==> config.mk <==
export PLATFORM = ihp-sg13g2
export DESIGN_NAME = alu_result_stage_flat
export DESIGN_NICKNAME = d
export VERILOG_FILES = /design/src/rtl/alu_result_stage_pkg.sv /design/src/rtl/alu_result_stage_if.sv /design/src/rtl/alu_result_stage_flag_gen.sv /design/src/rtl/alu_result_stage.sv /design/src/flat_wrapper.sv
export SDC_FILE = /design/constraint.sdc
export NUM_CORES = 1
export LEC_CHECK = 0
export BUFFER_PORTS_ARGS = -buffer_cell sg13g2_buf_4
export CORE_MARGIN = 17
export CORE_UTILIZATION = 50
export DETAILED_ROUTE_END_ITERATION = 6
export PLACE_DENSITY_LB_ADDON = 0.2
export SETUP_SLACK_MARGIN = 0.4
export SLEW_MARGIN = 10
export SYNTH_ARGS = -nofsm -noshare
export SYNTH_HDL_FRONTEND = slang
export SYNTH_SLANG_ARGS = --single-unit
==> constraint.sdc <==
create_clock -name clk -period 1.7 [get_ports clk]
set_clock_uncertainty 0.15 [all_clocks]
set_input_delay 0.17 -clock clk [delete_from_list [all_inputs] [get_ports clk]]
set_output_delay 0.17 -clock clk [all_outputs]
set_load 0.01 [all_outputs]
==> src/rtl/alu_result_stage_pkg.sv <==
// Shared ALU select codes, flag positions and select decode helpers.
package alu_result_stage_pkg;

  localparam logic [3:0] SEL_PASS = 4'b0000;
  localparam logic [3:0] SEL_INC  = 4'b0001;
  localparam logic [3:0] SEL_ADD  = 4'b0010;
  localparam logic [3:0] SEL_ADC  = 4'b0011;
  localparam logic [3:0] SEL_SUB  = 4'b0100;
  localparam logic [3:0] SEL_SBB  = 4'b0101;
  localparam logic [3:0] SEL_DEC  = 4'b0110;
  localparam logic [3:0] SEL_AND  = 4'b0111;
  localparam logic [3:0] SEL_OR   = 4'b1000;
  localparam logic [3:0] SEL_XOR  = 4'b1001;
  localparam logic [3:0] SEL_SHL  = 4'b1010;
  localparam logic [3:0] SEL_NOT  = 4'b1011;

  localparam int FLG_Z = 3;
  localparam int FLG_N = 2;
  localparam int FLG_C = 1;
  localparam int FLG_V = 0;

  function automatic logic is_arith(input logic [3:0] sel);
    return (sel >= SEL_INC) && (sel <= SEL_DEC);
  endfunction

  function automatic logic is_add(input logic [3:0] sel);
    return (sel == SEL_ADD) || (sel == SEL_ADC);
  endfunction

  function automatic logic is_sub(input logic [3:0] sel);
    return (sel == SEL_SUB) || (sel == SEL_SBB);
  endfunction

  function automatic logic is_illegal(input logic [3:0] sel);
    return sel[3] & sel[2];
  endfunction

endpackage

==> src/rtl/alu_result_stage_if.sv <==
// Valid/ready bundle between the ALU, the result stage and its consumer.
interface alu_result_stage_if;

  logic        in_valid;
  logic        in_ready;
  logic [16:0] in_result;
  logic [3:0]  in_select;
  logic        in_a_msb;
  logic        in_b_msb;
  logic        out_valid;
  logic        out_ready;
  logic [15:0] out_data;
  logic [3:0]  out_flags;

  modport slave (
    input  in_valid, in_result, in_select,
    input  in_a_msb, in_b_msb, out_ready,
    output in_ready, out_valid, out_data, out_flags
  );

  modport master (
    output in_valid, in_result, in_select,
    output in_a_msb, in_b_msb, out_ready,
    input  in_ready, out_valid, out_data, out_flags
  );

endinterface

==> src/rtl/alu_result_stage_flag_gen.sv <==
// Combinational Z/N/C/V derivation from an ALU result and its select code.
module alu_flag_gen
  import alu_result_stage_pkg::*;
(
  input  logic [16:0] result,
  input  logic [3:0]  select,
  input  logic        a_msb,
  input  logic        b_msb,
  output logic [3:0]  flags
);

  logic r15;
  logic v;

  assign r15 = result[15];

  always_comb begin
    v = 1'b0;
    unique case (1'b1)
      (select == SEL_INC): v = ~a_msb & r15;
      is_add(select):      v = (a_msb == b_msb) & (r15 != a_msb);
      is_sub(select):      v = (a_msb != b_msb) & (r15 != a_msb);
      (select == SEL_DEC): v = a_msb & ~r15;
      default:             v = 1'b0;
    endcase
  end

  always_comb begin
    flags        = '0;
    flags[FLG_Z] = (result[15:0] == 16'h0000);
    flags[FLG_N] = r15;
    flags[FLG_C] = is_arith(select) & result[16];
    flags[FLG_V] = v;
  end

endmodule

==> src/rtl/alu_result_stage.sv <==
// Result FIFO behind the ALU with flag capture, accumulator feedback,
// committed-op counter and sticky illegal-select error.
module alu_result_stage
  import alu_result_stage_pkg::*;
#(
  parameter int DEPTH = 4,
  parameter int CNT_W = 16
) (
  input  logic             clk,
  input  logic             rst_n,
  alu_result_stage_if.slave bus,
  output logic [15:0]      acc,
  output logic [CNT_W-1:0] op_count,
  output logic             err
);

  localparam int AW = $clog2(DEPTH);
  localparam logic [AW:0] FULL = (AW+1)'(DEPTH);

  logic [15:0]   mem_data  [DEPTH];
  logic [3:0]    mem_flags [DEPTH];
  logic [AW-1:0] wr_ptr;
  logic [AW-1:0] rd_ptr;
  logic [AW:0]   count;
  logic [3:0]    last_flags;
  logic [3:0]    flags;
  logic          push;
  logic          pop;
  logic          wr;

  alu_flag_gen u_flag_gen (
    .result (bus.in_result),
    .select (bus.in_select),
    .a_msb  (bus.in_a_msb),
    .b_msb  (bus.in_b_msb),
    .flags  (flags)
  );

  assign bus.in_ready  = (count != FULL);
  assign bus.out_valid = (count != '0);
  assign push = bus.in_valid & bus.in_ready;
  assign pop  = bus.out_valid & bus.out_ready;
  assign wr   = push & ~is_illegal(bus.in_select);

  // When empty the head shows the last popped entry, which acc already holds.
  assign bus.out_data  = bus.out_valid ? mem_data[rd_ptr]  : acc;
  assign bus.out_flags = bus.out_valid ? mem_flags[rd_ptr] : last_flags;

  always_ff @(posedge clk) begin
    if (wr) begin
      mem_data[wr_ptr]  <= bus.in_result[15:0];
      mem_flags[wr_ptr] <= flags;
    end
  end

  always_ff @(posedge clk or negedge rst_n) begin
    if (!rst_n) begin
      wr_ptr     <= '0;
      rd_ptr     <= '0;
      count      <= '0;
      acc        <= '0;
      last_flags <= '0;
      op_count   <= '0;
      err        <= 1'b0;
    end else begin
      if (wr)
        wr_ptr <= wr_ptr + AW'(1);
      if (pop) begin
        rd_ptr     <= rd_ptr + AW'(1);
        acc        <= bus.out_data;
        last_flags <= bus.out_flags;
        op_count   <= op_count + CNT_W'(1);
      end
      if (wr && !pop)
        count <= count + (AW+1)'(1);
      else if (!wr && pop)
        count <= count - (AW+1)'(1);
      if (push && !wr)
        err <= 1'b1;
    end
  end

endmodule
==> src/flat_wrapper.sv <==
// flat-port wrapper written by rule: the top's interface ports become plain ports
module alu_result_stage_flat import alu_result_stage_pkg::*;
#(
  parameter int DEPTH = 4,
  parameter int CNT_W = 16
)
  (clk, rst_n, acc, op_count, err, bus_in_valid, bus_in_result, bus_in_select, bus_in_a_msb, bus_in_b_msb, bus_out_ready, bus_in_ready, bus_out_valid, bus_out_data, bus_out_flags);
  alu_result_stage_if bus_i ();
  input  logic clk;
  input  logic rst_n;
  output logic [15:0] acc;
  output logic [CNT_W-1:0] op_count;
  output logic err;
  input wire logic [$bits(bus_i.in_valid)-1:0] bus_in_valid;
  input wire logic [$bits(bus_i.in_result)-1:0] bus_in_result;
  input wire logic [$bits(bus_i.in_select)-1:0] bus_in_select;
  input wire logic [$bits(bus_i.in_a_msb)-1:0] bus_in_a_msb;
  input wire logic [$bits(bus_i.in_b_msb)-1:0] bus_in_b_msb;
  input wire logic [$bits(bus_i.out_ready)-1:0] bus_out_ready;
  output wire logic [$bits(bus_i.in_ready)-1:0] bus_in_ready;
  output wire logic [$bits(bus_i.out_valid)-1:0] bus_out_valid;
  output wire logic [$bits(bus_i.out_data)-1:0] bus_out_data;
  output wire logic [$bits(bus_i.out_flags)-1:0] bus_out_flags;
  assign bus_i.in_valid = bus_in_valid;
  assign bus_i.in_result = bus_in_result;
  assign bus_i.in_select = bus_in_select;
  assign bus_i.in_a_msb = bus_in_a_msb;
  assign bus_i.in_b_msb = bus_in_b_msb;
  assign bus_i.out_ready = bus_out_ready;
  assign bus_in_ready = bus_i.in_ready;
  assign bus_out_valid = bus_i.out_valid;
  assign bus_out_data = bus_i.out_data;
  assign bus_out_flags = bus_i.out_flags;
  alu_result_stage #(.DEPTH(DEPTH), .CNT_W(CNT_W)) u_core (.clk(clk), .rst_n(rst_n), .bus(bus_i), .acc(acc), .op_count(op_count), .err(err));
endmodule
# --- Word level (Yosys, flattened, before mapping) ---
# Memories as Yosys holds them, arrays and structs flattened.
# Cells that the tools add are included.
totals:
  mem_bits_rw: 80
  memories: 2
  out_inout_bits: 55
  word_cells: 56
  register_bits: 44
memory_table:
  columns: ["memory", "depth", "width", "rd", "rd_ports_with_merged_regs", "write_ports", "line_no", "rtl"]
  rows:
  - ["u_core.mem_data", 4, 16, 1, 0, 1, "alu_result_stage.sv:20", "logic [15:0] mem_data [DEPTH];"]
  - ["u_core.mem_flags", 4, 4, 1, 0, 1, "alu_result_stage.sv:21", "logic [3:0] mem_flags [DEPTH];"]
op_classes:
  magnitude_cmp: 2
  n_eq_ne: 10
  n_addsub: 5
  bitwise: 12
  n_reduce_logical: 11
  muxes: 7
op_table:
  columns: ["op", "n"]
  rows:
  - ["adder 16 x 1 -> 16 bit, second input constant", 1]
  - ["zero test 16 bit", 1]
  - ["two-way mux 16 bit", 1]
  - ["== test 4 x 3 -> 1 bit, second input constant", 3]
  - ["AND 1 bit", 9]
  - ["== test 4 x 2 -> 1 bit, second input constant", 2]
  - ["two-way mux 3 bit", 2]
  - ["adder 2 x 1 -> 2 bit, second input constant", 2]
  - ["== test 4 x 1 -> 1 bit, second input constant", 1]
  - [">= comparator 4 x 1 -> 1 bit, second input constant", 1]
  - ["less-or-equal comparator 4 x 3 -> 1 bit, second input constant", 1]
  - ["logical AND 1 bit", 4]
  - ["two-way mux 4 bit", 1]
  - ["case mux 1 bit (4 select lines)", 1]
  - ["adder 3 x 1 -> 3 bit, second input constant", 1]
  - ["inequality test 3 bit, second input constant", 1]
  - ["NOT 1 bit", 3]
  - ["nonzero test 3 bit", 1]
  - ["subtractor 3 x 1 -> 3 bit, second input constant", 1]
  - ["zero test 1 bit", 2]
  - ["logical OR 1 bit", 2]
  - ["two-way mux 1 bit", 2]
  - ["inequality test 1 bit", 2]
  - ["nonzero test 2 bit", 1]
  - ["== test 1 bit", 1]

# --- Longest topological paths before layout ---
# Gate-level depths: netlist of the first run.
logic_depth:
  word_depth: 7
  mapped_depth: 8
  depth_no_buf: 4

# --- Hierarchy ---
# Synthesis of the first run repeated with hierarchy kept, for this count alone.
unflattened:
  hier_cells: 387
  hier_area_um2: 10423.7
by_module_without_submodules:
  columns: ["module", "cells_each", "seq_area_each_um2", "area_each_um2", "instances"]
  rows:
  - ["alu_result_stage", 363, 6074.6, 10167.9, 1]
  - ["alu_flag_gen", 24, 0.0, 255.8, 1]

# --- Worst setup path before layout of the first run ---
# OpenSTA, ideal clock, no wires.
synth_timing:
  kind: "register to register"
  start: "register u_core.count[0]"
  end: "memory u_core.mem_data[3][10]"
  period_less_slack_ps: 1273
  arrival_time_ps: 1006
  required_time_ps: 1432
  n_path_buf: 4
  slack_ps: 427
  path_stages_with_launch: 9
  path_cell_list: "dfrbpq_1 > buf_16 > nor2_1 > a221oi_1 > buf_2 > nand3_1 > buf_4 > buf_8 > mux2_1"
synth_between:
  elab_chain_cells: 5
synth_lines:
  columns: ["element", "line_no", "rtl"]
  rows:
  - ["start, declared", "alu_result_stage.sv:24", "logic [AW:0] count;"]
  - ["start signal, assigned", "alu_result_stage.sv:75", "count <= count + (AW+1)'(1);"]
  - ["start signal, assigned", "alu_result_stage.sv:77", "count <= count - (AW+1)'(1);"]
  - ["inequality test 3 bit", "alu_result_stage.sv:39", "assign bus.in_ready = (count != FULL);"]
  - ["AND 1 bit", "alu_result_stage.sv:41", "assign push = bus.in_valid & bus.in_ready;"]
  - ["AND 1 bit", "alu_result_stage.sv:43", "assign wr = push & ~is_illegal(bus.in_select);"]
  - ["two-way mux 1 bit", "alu_result_stage.sv:50", "if (wr) begin"]
  - ["two-way mux 1 bit (not written as such)", "alu_result_stage.sv:51", "mem_data[wr_ptr] <= bus.in_result[15:0];"]
  - ["end, declared", "alu_result_stage.sv:20", null]
# Every way passes these cells.

# --- Worst setup path after layout of the first run ---
layout_timing:
  start: "register u_core.rd_ptr[0]"
  end: "output bus_out_data[0]"
layout_between:
  elab_chain_cells: 2
layout_lines:
  columns: ["element", "line_no", "rtl"]
  rows:
  - ["start, declared", "alu_result_stage.sv:23", "logic [AW-1:0] rd_ptr;"]
  - ["start signal, assigned", "alu_result_stage.sv:69", "rd_ptr <= rd_ptr + AW'(1);"]
  - ["memory (4 x 16 bit)", null, null]
  - ["two-way mux 16 bit", "alu_result_stage.sv:46", "assign bus.out_data = bus.out_valid ? mem_data[rd_ptr] : acc;"]
  - ["end, declared", "flat_wrapper.sv:22", "output wire logic [$bits(bus_i.out_data)-1:0] bus_out_data;"]
# Every way passes these cells.

==> impl_metrics.py, run 1 <==
metrics = {
    "critical_path": {
        "setup_crit_start_kind": "register",
        "critical_path.endpoint_type": "output pin",
        "worstPathArrival_ns": 1.22,
        "crit_required_ns": 1.38,
        "max_stage_delay_ns": 0.26,
        "critical_path_class": "reg -> out",
        "crit_path_cell_trace": "buf_8, mux4_1, mux2_1, buf_4",
        "worst-path-buf-inv": 2,
        "cp_top_family": "multiplexers",
        "timing.critical_path.fanout_max": 7,
        "crit_path_top_delay_cell": "sg13g2_dfrbpq_2",
    },
    "sta": {
        "max-slew-margin-rel_pct": 87.6,
        "worst_pin_slew_ns": 0.311,
        "setup_viol": 0,
        "fanout_violations": 1,
        "final_period_minus_worst_setup_slack_ns": 1.54,
        "share_of_the_cycle_needed_by_the_critical_path_after_routing_pct": 90.5,
        "slew_violations": 0,
        "hold_viol_final": 0,
        "setup_slack_ns": 0.162,
        "max_freq_mhz": 650,
        "rsz0062_at_grt": "true",
        "fin_tns_setup_ns": 0,
    },
    "place": {
        "placed_cells_incl_taps": 540,
        "routabilityCongestion": 0.487,
        "placement.io_buffers": 81,
        "place_hpwl_mm": 13.2,
        "preCtsSetupSlack_ns": 0.159,
    },
    "power": {
        "combinationalPowerShare_pct": 31.1,
        "internal_power_mw": 11.3,
        "power.density_mw_per_mm2": 991,
        "net-switching-power_mw": 3.14,
        "switching_fraction_pct": 21.7,
        "power.total_mw": 14.5,
        "max-vdd-ir-drop_v": 0.00770,
        "power_frac_clock_pct": 26.9,
        "cellLeakagePower_nw": 483,
        "power_share_of_the_sequential_group_pct": 42.0,
    },
    "yosys": {
        "synthTopCellsByCount": "sg13g2_dfrbpq_1, sg13g2_mux2_1, sg13g2_mux4_1",
        "post_synthesis_instance_area_mm2": 0.0101,
        "synth_most_common_cell": "sg13g2_dfrbpq_1",
        "top_ff_cell_synth": "sg13g2_dfrbpq_1",
        "synth.yosys.warnings": 1,
        "synth_area_per_cell_um2": 27.1,
        "syn-instance-count": 371,
        "yosys.area.top_type": "sg13g2_dfrbpq_1",
        "synth_seq_area_share_pct": 58.5,
        "synth_seq_cells": 120,
        "synth_top_area_share_pct": 58.5,
        "synth.top_cells.by_area": "sg13g2_dfrbpq_1, sg13g2_mux2_1, sg13g2_mux4_1, sg13g2_xnor2_1, sg13g2_buf_8",
        "ys_types": 30,
    },
    "clock_tree": {
        "cts-buffers-inserted": 49,
        "clock_latency_ns": 0.36,
        "clk_pin_slew_ns": 0.02,
        "tritoncts_num_sinks": 120,
        "clockBufferDepth": 3,
        "tritoncts": "done",
        "cts_max_level": 5,
        "clock_tree.root_cell": "sg13g2_buf_8",
    },
    "grt": {
        "grt.overflow.total": 0,
        "grt_max_degree": 17,
        "globalRouteTotalUtil_pct": 8.18,
        "first_global_vias": 4140,
        "grt_pass1_wl_mm": 28.9,
        "antenna_found_initial": 0,
    },
    "floorplanning": {
        "num_rows": 37,
        "initial_core_util_pct": 50.9,
        "taps": 0,
        "die_w_um": 176,
        "die_area_mm2": 0.0309,
        "die_y_um": 176,
        "core_region_area_mm2": 0.0197,
        "io_pins": 82,
    },
    "finish": {
        "final-instance-count-excl-fill": 664,
        "fillerInstances": 738,
        "layout-drive-gt1-share_pct": 28.9,
        "relative_area_change_from_synthesis_to_final_layout_pct": 45.1,
        "design.final.nets": 685,
        "insertedDiodeCount": 0,
    },
    "detailed_routing": {
        "drc": 0,
        "post_drt_via_cell_ratio": 5.64,
        "routed_wire_length_on_metal4_um": 208,
        "drt-pass1-iter-count": 4,
        "metal3_length_mm": 7.97,
        "wl_metal2_mm": 11.0,
        "antenna_violating_nets_post_route": 0,
        "wirelength_mm": 19.1,
        "drt_iter0_drc": 115,
        "post_drt_wl_per_cell_um": 28.8,
        "via_count": 3743,
    },
    "status": {
        "failing_checks": "max-fanout violations",
        "result_of_the_run": "finished, violations left",
    },
    "flow_run": {
        "max-cap-violations": 0,
    },
    "min_path": {
        "min-delay-path-class": "in -> reg",
    },
}
## placed cells by master (no fill, tap or decap), drive strengths merged
| master | Yosys | routed |
|---|---|---|
| a21o | 5 | 5 |
| a21oi | 5 | 5 |
| a221oi | 2 | 2 |
| and2 | 3 | 3 |
| and3 | 1 | 1 |
| and4 | 3 | 3 |
| buf | 25 | 213 |
| dfrbpq | 120 | 120 |
| dlygate4sd3 | 0 | 22 |
| inv | 5 | 13 |
| mux2 | 115 | 115 |
| mux4 | 19 | 19 |
| nand2 | 10 | 10 |
| nand2b | 3 | 3 |
| nand3 | 11 | 11 |
| nand3b | 2 | 2 |
| nand4 | 4 | 4 |
| nor2 | 3 | 3 |
| nor2b | 2 | 2 |
| nor3 | 6 | 6 |
| nor4 | 5 | 5 |
| or4 | 1 | 1 |
| tiehi | 1 | 76 |
| xnor2 | 17 | 17 |
| xor2 | 3 | 3 |
## routing by layer
metal | global-route usage (%) | part of all wire [%] | vias to the layer above
Metal4 | 0.0877 | 1.1 | 0
Metal1 | - | - | 1979
Metal3 | 12.6 | 42 | 42
Metal5 | 0 | 0 | -
Metal2 | 21.0 | 57 | 1722
## worst min-delay path, cell delays in order
cell	delay [ns]
sg13g2_buf_4	0.08
sg13g2_nand2_1	0.05
sg13g2_a21oi_1	0.08
sg13g2_mux2_1	0.10
sg13g2_a21oi_1	0.06
## logic make-up after synthesis
logic type / synth area share [%]
xor+xnor: 2.89
other cells: 0.0722
buf+inv: 3.95
simple gates: 5.30
flops: 58.5
mux: 28.0
compound gates: 1.37
## state kept, by name (all words and copies together), names as in the netlist
| register | count |
|---|---|
| u_core.wr_ptr | 2 |
| u_core.mem_flags | 16 |
| u_core.acc | 16 |
| u_core.err | 1 |
| u_core.mem_data | 60 |
| u_core.rd_ptr | 2 |
| u_core.last_flags | 4 |
| u_core.count | 3 |
| u_core.op_count | 16 |
## area by class of cell
type                            count  area [um^2]  area share, %
Clock buffer                       49         1500           10.3
Inverter                            5         32.7          0.224
Sequential cell                   120         5890           40.4
Multi-Input combinational cell    220         3790           26.0
Timing Repair Buffer              186         2770           19.0
Clock inverter                      8         43.5          0.299
Tie cell                           76          552           3.78
## final timing paths
check	end	cells after the start	slack (ns)	start
worst min-delay path	u_core.count[1]$_DFFE_PN0P_	5	0.06	bus_in_select[3]
worst max-delay path	bus_out_data[0]	4	0.16	u_core.rd_ptr[0]$_DFFE_PN0P_
worst max register to register	u_core.mem_flags[1][1]$_DFFE_PP_	9	0.24	u_core.count[2]$_DFFE_PN0P_
worst min register to register	u_core.err$_DFFE_PN0P_	1	0.13	u_core.err$_DFFE_PN0P_
max in group asynchronous	u_core.acc[8]$_DFFE_PN0P_	4	0.72	rst_n
min in group asynchronous	u_core.count[2]$_DFFE_PN0P_	2	0.24	rst_n
## power groups by stage
| stage | Combinational, mW | Sequential (mW) | Clock [mW] |
|---|---|---|---|
| 5_1_grt | 4.80 | 6.17 | 4.04 |
| 3_5_place_dp | 3.78 | 6.08 | 0 |
| 6_report | 4.49 | 6.07 | 3.89 |
| 3_3_place_gp | 3.71 | 6.03 | 0 |
| 2_1_floorplan | 2.54 | 5.90 | 0 |
| 4_1_cts | 4.22 | 6.06 | 3.90 |
## metrics by stage
| step | cell area [um^2] | utilization [%] | hold WS, ns |
|---|---|---|---|
| floorplan | 10600 | - | 0.117 |
| global placement | 11700 | 59.4 | 0.126 |
| detailed placement | 11700 | 59.4 | 0.125 |
| CTS | 14200 | 71.8 | 0.0403 |
| global route | 14600 | 73.9 | 0.0734 |
| finish | 14600 | 73.9 | 0.0600 |
## what timing repair did
action / CTS / global route
setup buffers: 30 / 15
endpoints found under the setup margin: 130 / 123
resized for setup: 56 / 39
pin swaps: 8 / 10
endpoints found under the hold margin: 76 / 0
hold buffers: 22 / 0
Note: power is estimated with default switching activity, not from simulation.
==> run 2, diff against run 1 <==
- CELL_PAD_IN_SITES_DETAIL_PLACEMENT: unset -> 1
- CELL_PAD_IN_SITES_GLOBAL_PLACEMENT: unset -> 1
- CORE_UTILIZATION: 50 -> 49
==> run 2 against run 1 <==
The flow still finishes with violations (max-fanout violations). Flip-flop and latch count unchanged. Fmax fell by 4.5%. Final area rose by 1.1%. First-iteration DRC count up 100%.
==> impl_metrics.py, run 2 (synthesized netlist as in run 1, its figures left out) <==
metrics = {
    "sta": {
        "worst_pin_slew_ns": 0.341,
        "share_of_the_cycle_needed_by_the_critical_path_after_routing_pct": 94.8,
        "fanout_violations": 1,
        "max_freq_mhz": 621,
        "rsz0062_at_grt": "true",
        "final_period_minus_worst_setup_slack_ns": 1.61,
        "hold_viol_final": 0,
        "max-slew-margin-rel_pct": 86.4,
        "setup_slack_ns": 0.0886,
        "setup_viol": 0,
        "fin_tns_setup_ns": 0,
        "slew_violations": 0,
    },
    "power": {
        "max-vdd-ir-drop_v": 0.00700,
        "combinationalPowerShare_pct": 32.7,
        "internal_power_mw": 11.5,
        "power_share_of_the_sequential_group_pct": 40.9,
        "power_frac_clock_pct": 26.3,
        "power.density_mw_per_mm2": 1020,
        "net-switching-power_mw": 3.54,
        "cellLeakagePower_nw": 409,
        "switching_fraction_pct": 23.6,
    },
    "critical_path": {
        "r2r_slack_ns": 0.25,
        "timing.critical_path.fanout_max": 5,
        "crit_end": "bus_out_flags[2]",
        "crit_path_cell_trace": "buf_1, mux4_1, nor2b_2, a21o_1, buf_4",
        "r2r.worst_path.cells": 9,
        "worstSetupStartpoint": "u_core.rd_ptr[0]$_DFFE_PN0P_",
        "worstPathArrival_ns": 1.29,
        "max_stage_delay_ns": 0.26,
        "critical_path_class": "reg -> out",
        "crit-reg2reg-launch": "u_core.count[2]$_DFFE_PN0P_",
        "crit_required_ns": 1.38,
        "crit_path_top_delay_cell": "sg13g2_mux4_1",
        "setup_crit_start_kind": "register",
        "critical_path.endpoint_type": "output pin",
        "r2r_end": "u_core.mem_data[0][10]$_DFFE_PP_",
    },
    "finish": {
        "relative_area_change_from_synthesis_to_final_layout_pct": 46.7,
        "fillerInstances": 998,
        "max_flop_register": "u_core.mem_data",
        "design.final.nets": 683,
        "final-seq-area_mm2": 0.00590,
        "commonest_non_fill_non_tap_cell_in_the_layout": "sg13g2_mux2_1",
        "layout-drive-gt1-share_pct": 29.8,
        "mostFrequentLayoutCells": "sg13g2_mux2_1, sg13g2_dfrbpq_1, sg13g2_buf_4",
        "multi_input_area_mm2": 0.00380,
        "largest_register_ff_count": 60,
        "insertedDiodeCount": 0,
    },
    "grt": {
        "globalRouteTotalUtil_pct": 10.0,
        "grt_util_metal4_pct": 0.187,
        "global_route_metal3_utilization_pct": 14.0,
        "grt_max_degree": 17,
        "grt_pass1_wl_mm": 34.8,
        "gr-max-usage-layer": "Metal2",
        "grt.overflow.total": 0,
        "antenna_found_initial": 0,
        "first_global_vias": 4396,
        "gr-usage-metal2_pct": 27.5,
    },
    "place": {
        "place_hpwl_mm": 13.9,
        "routabilityCongestion": 0.498,
        "placement.io_buffers": 81,
        "preCtsSetupSlack_ns": 0.0463,
    },
    "clock_tree": {
        "clk_pin_slew_ns": 0.02,
        "clock_tree.root_cell": "sg13g2_buf_8",
        "tritoncts_num_sinks": 120,
        "cts_max_level": 5,
        "cts-buffers-inserted": 49,
        "clockBufferDepth": 3,
        "clock_latency_ns": 0.36,
        "tritoncts": "done",
    },
    "floorplanning": {
        "core_region_area_mm2": 0.0199,
        "taps": 0,
        "io_pins": 82,
        "die_w_um": 177,
        "die_area_mm2": 0.0314,
        "die_y_um": 177,
        "initial_core_util_pct": 50.4,
        "num_rows": 37,
    },
    "detailed_routing": {
        "post_drt_wl_per_cell_um": 37.6,
        "drc": 0,
        "drt_iter0_drc": 232,
        "post_drt_via_cell_ratio": 6.25,
        "wirelength_mm": 24.9,
        "antenna_violating_nets_post_route": 0,
        "drt-pass1-iter-count": 4,
        "via_count": 4137,
    },
    "status": {
        "result_of_the_run": "finished, violations left",
        "failing_checks": "max-fanout violations",
    },
    "flow_run": {
        "max-cap-violations": 0,
    },
    "min_path": {
        "min-delay-path-class": "in -> reg",
    },
}
-- run 2: cell count changes in the layout (fill, tap and decap cells not counted), moves of 2 or more --
cell,delta
sg13g2_dfrbpq_2,+4
sg13g2_buf_8,-11
sg13g2_dfrbpq_1,-4
sg13g2_buf_16,+9
sg13g2_buf_4,-2
-- run 2: layout make-up --
| class | instances | share of cell area (%) |
|---|---|---|
| Multi-Input combinational cell | 220 | 25.8 |
| Timing Repair Buffer | 184 | 19.7 |
| Clock inverter | 8 | 0.295 |
| Sequential cell | 120 | 40.0 |
| Tie cell | 76 | 3.74 |
| Clock buffer | 49 | 10.2 |
| Inverter | 5 | 0.271 |
-- run 2: how the worst min path moves through the flow --
stage	to	depth (start not counted)	startpoint
4_1_cts	u_core.count[2]$_DFFE_PN0P_	5	bus_in_select[3]
3_5_place_dp	u_core.err$_DFFE_PN0P_	1	u_core.err$_DFFE_PN0P_
6_report	u_core.mem_flags[0][0]$_DFFE_PP_	4	bus_in_a_msb
5_1_grt	u_core.mem_flags[0][0]$_DFFE_PP_	4	bus_in_a_msb
3_3_place_gp	u_core.op_count[15]$_DFFE_PN0P_	1	u_core.op_count[15]$_DFFE_PN0P_
2_1_floorplan	u_core.acc[0]$_DFFE_PN0P_	0	rst_n
-- run 2: power groups by stage --
stage,sequential [mW],clock [mW],combinational [mW]
after global routing,6.23,4.13,5.21
after detailed placement,6.08,0,3.78
after floorplan,5.90,0,2.54
final,6.14,3.96,4.92
after global placement,6.03,0,3.72
after CTS,6.06,3.92,4.55
-- run 2: through the flow --
stage / hold slack (ns) / cells / power, mW / cell area, um^2 / util (%)
after floorplan: 0.117 / 446 / 8.44 / 10600 / -
after global placement: 0.125 / 534 / 9.74 / 11700 / 58.6
after detailed placement: 0.130 / 534 / 9.86 / 11700 / 58.6
after CTS: 0.0556 / 648 / 14.5 / 14500 / 72.5
after global routing: 0.0951 / 662 / 15.6 / 14700 / 74.0
final: 0.0943 / 662 / 15.0 / 14700 / 74.0
-- run 2: worst max-delay path, delay by kind of cell, from the launching register on --
kind / cells / cell delay [ns]
buf+inv: 2 / 0.20
mux: 1 / 0.26
flops: 1 / 0.25
simple gates: 1 / 0.11
compound gates: 1 / 0.11
-- run 2: timing repair --
item / CTS / global route
pin swaps: 4 / 6
resized for setup: 70 / 28
setup endpoints to repair: 114 / 125
hold buffers: 22 / 0
hold endpoints to repair: 79 / 0
setup buffers: 35 / 14
-- run 2: metal layers --
| layer | part of all wire, % | routed length [um] |
|---|---|---|
| Metal5 | 0 | 0 |
| Metal4 | 4.5 | 1110 |
| Metal3 | 38 | 9380 |
| Metal2 | 58 | 14400 |
==> run 3, diff against run 2 <==
- CORE_UTILIZATION: 49 -> 50
- CTS_BUF_LIST: unset -> sg13g2_buf_8
==> run 3 against run 2 <==
The flow still finishes with violations (max-fanout violations). Sequential power is essentially flat. Sequential share of layout area grew 0.70 points. Count of clock-buffer cells in the layout is the same. Fmax grew 5.8%. Global-route usage shrank 0.47 points. First-iteration DRC count grew 19%. Final area shrank 1.9%. Largest cell class unchanged.
==> impl_metrics.py, run 3 (synthesized netlist as in run 1, its figures left out) <==
metrics = {
    "critical_path": {
        "critical_path_class": "reg -> out",
        "worstPathArrival_ns": 1.20,
        "crit_required_ns": 1.38,
        "path_common_cell": "sg13g2_buf_8",
        "worst-path-buf-inv": 3,
        "cp_top_family": "multiplexers",
        "crit-reg2reg-launch": "u_core.count[2]$_DFFE_PN0P_",
        "crit_path_cell_trace": "buf_8, buf_8, mux4_1, mux2_1, buf_4",
        "setup_crit_start_kind": "register",
        "worstSetupStartpoint": "u_core.rd_ptr[0]$_DFFE_PN0P_",
        "critical_path.endpoint_type": "output pin",
        "max_stage_delay_ns": 0.26,
        "crit_path_top_delay_cell": "sg13g2_mux4_1",
        "timing.critical_path.fanout_max": 7,
    },
    "sta": {
        "worst_pin_slew_ns": 0.318,
        "setup_slack_ns": 0.177,
        "fin_tns_setup_ns": 0,
        "slew_violations": 0,
        "setup_viol": 0,
        "fin_hold_ws_ns": 0.0487,
        "final_period_minus_worst_setup_slack_ns": 1.52,
        "fanout_violations": 1,
        "rsz0062_at_grt": "true",
        "max-slew-margin-rel_pct": 87.3,
        "hold_viol_final": 0,
        "max_freq_mhz": 657,
        "share_of_the_cycle_needed_by_the_critical_path_after_routing_pct": 89.6,
    },
    "clock_tree": {
        "tritoncts_num_sinks": 120,
        "clock_latency_ns": 0.30,
        "clk_pin_slew_ns": 0.02,
        "cts_max_level": 5,
        "tritoncts": "done",
        "cts-buffers-inserted": 49,
        "clock_tree.root_cell": "sg13g2_buf_8",
        "clockBufferDepth": 3,
    },
    "grt": {
        "gr-max-usage-layer": "Metal2",
        "first_global_vias": 4303,
        "grt_pass1_wl_mm": 32.6,
        "globalRouteTotalUtil_pct": 9.57,
        "global_route_metal3_utilization_pct": 13.8,
        "antenna_found_initial": 0,
        "grt_util_metal4_pct": 0.117,
        "grt.overflow.total": 0,
        "gr-usage-metal2_pct": 25.8,
        "grt_max_degree": 17,
    },
    "detailed_routing": {
        "routed_wire_length_on_metal4_um": 703,
        "drt_iter0_drc": 276,
        "drt-pass1-iter-count": 4,
        "metal3_length_mm": 9.52,
        "wirelength_mm": 24.8,
        "antenna_violating_nets_post_route": 0,
        "post_drt_via_cell_ratio": 6.22,
        "post_drt_wl_per_cell_um": 36.9,
        "wl_metal2_mm": 14.6,
        "via_count": 4181,
        "drc": 0,
    },
    "power": {
        "power.density_mw_per_mm2": 982,
        "power.total_mw": 14.2,
        "cellLeakagePower_nw": 405,
        "max-vdd-ir-drop_v": 0.00951,
    },
    "finish": {
        "largest_register_ff_count": 60,
        "relative_area_change_from_synthesis_to_final_layout_pct": 43.9,
        "commonest_non_fill_non_tap_cell_in_the_layout": "sg13g2_mux2_1",
        "max_flop_register": "u_core.mem_data",
        "layout-drive-gt1-share_pct": 29.3,
        "design.final.nets": 693,
        "final_core_density_pct": 73.3,
        "insertedDiodeCount": 0,
        "mostFrequentLayoutCells": "sg13g2_mux2_1, sg13g2_dfrbpq_1, sg13g2_buf_4",
        "final-instance-count-excl-fill": 672,
        "fillerInstances": 1001,
        "finish.instance_area_mm2": 0.0145,
    },
    "floorplanning": {
        "die_w_um": 176,
        "taps": 0,
        "core_region_area_mm2": 0.0197,
        "initial_core_util_pct": 50.9,
        "io_pins": 82,
        "die_y_um": 176,
        "num_rows": 37,
        "die_area_mm2": 0.0309,
    },
    "place": {
        "placement.io_buffers": 81,
        "placed_cells_incl_taps": 540,
        "placed_area_mm2": 0.0117,
        "place_hpwl_mm": 14.0,
        "preCtsSetupSlack_ns": 0.00685,
        "routabilityCongestion": 0.501,
    },
    "status": {
        "result_of_the_run": "finished, violations left",
        "failing_checks": "max-fanout violations",
    },
    "min_path": {
        "min-delay-start": "bus_in_valid",
        "min-delay-path-class": "in -> reg",
    },
    "flow_run": {
        "max-cap-violations": 0,
    },
}
## run 3: changes by cell type in the layout (fill, tap and decap cells not counted), moves of 2 or more
cell | previous run | this run
sg13g2_dfrbpq_2 | 11 | 6
sg13g2_dfrbpq_1 | 109 | 114
sg13g2_buf_4 | 85 | 89
sg13g2_buf_1 | 36 | 41
sg13g2_buf_2 | 12 | 10
sg13g2_buf_16 | 28 | 9
sg13g2_buf_8 | 50 | 74
## run 3: cell type report
class	count	area, um^2	share of cell area [%]
inverter	5	29.0	0.201
multi-input combinational	220	3800	26.2
timing repair buffer	194	3000	20.8
tie	76	552	3.81
clock inverter	8	43.5	0.301
sequential	120	5890	40.7
clock buffer	49	1160	7.99
## run 3: repair_timing
action                                  4_1_cts  5_1_grt
endpoints found under the hold margin        68        1
hold buffers                                 19        1
endpoints found under the setup margin      132      128
setup buffers                                32       23
pin swaps                                     7        5
gates resized for setup                      60       40
## run 3: per-layer routing
layer	part of all wire [%]	vias to the layer above
Metal5	0	-
Metal4	2.8	0
Metal3	38	81
Metal2	59	2099
Metal1	-	2001
## run 3: power by group
group / switching (mW) / total, mW / internal, mW
logic: 1.76 / 4.94 / 3.18
clock network: 1.03 / 3.14 / 2.12
registers: 0.613 / 6.13 / 5.51
total: 3.40 / 14.2 / 10.8
## run 3: final timing paths
kind / slack, ns / to / cells past startpoint
worst max-delay path: 0.18 / bus_out_flags[3] / 5
worst min-delay path: 0.05 / u_core.count[1]$_DFFE_PN0P_ / 4
worst max register to register: 0.19 / u_core.mem_data[2][2]$_DFFE_PP_ / 8
worst min register to register: 0.14 / u_core.op_count[15]$_DFFE_PN0P_ / 1
max in group asynchronous: 0.64 / u_core.op_count[10]$_DFFE_PN0P_ / 4
min in group asynchronous: 0.34 / u_core.last_flags[3]$_DFFE_PN0P_ / 2
## run 3: worst register-to-register path, stage delays in order (launching register included)
cell and delay [ns]:
sg13g2_dfrbpq_2 0.19, sg13g2_buf_2 0.10, sg13g2_a221oi_1 0.17, sg13g2_buf_2 0.15, sg13g2_buf_2 0.10, sg13g2_nand3b_1 0.12
sg13g2_buf_2 0.15, sg13g2_buf_8 0.10, sg13g2_mux2_1 0.15
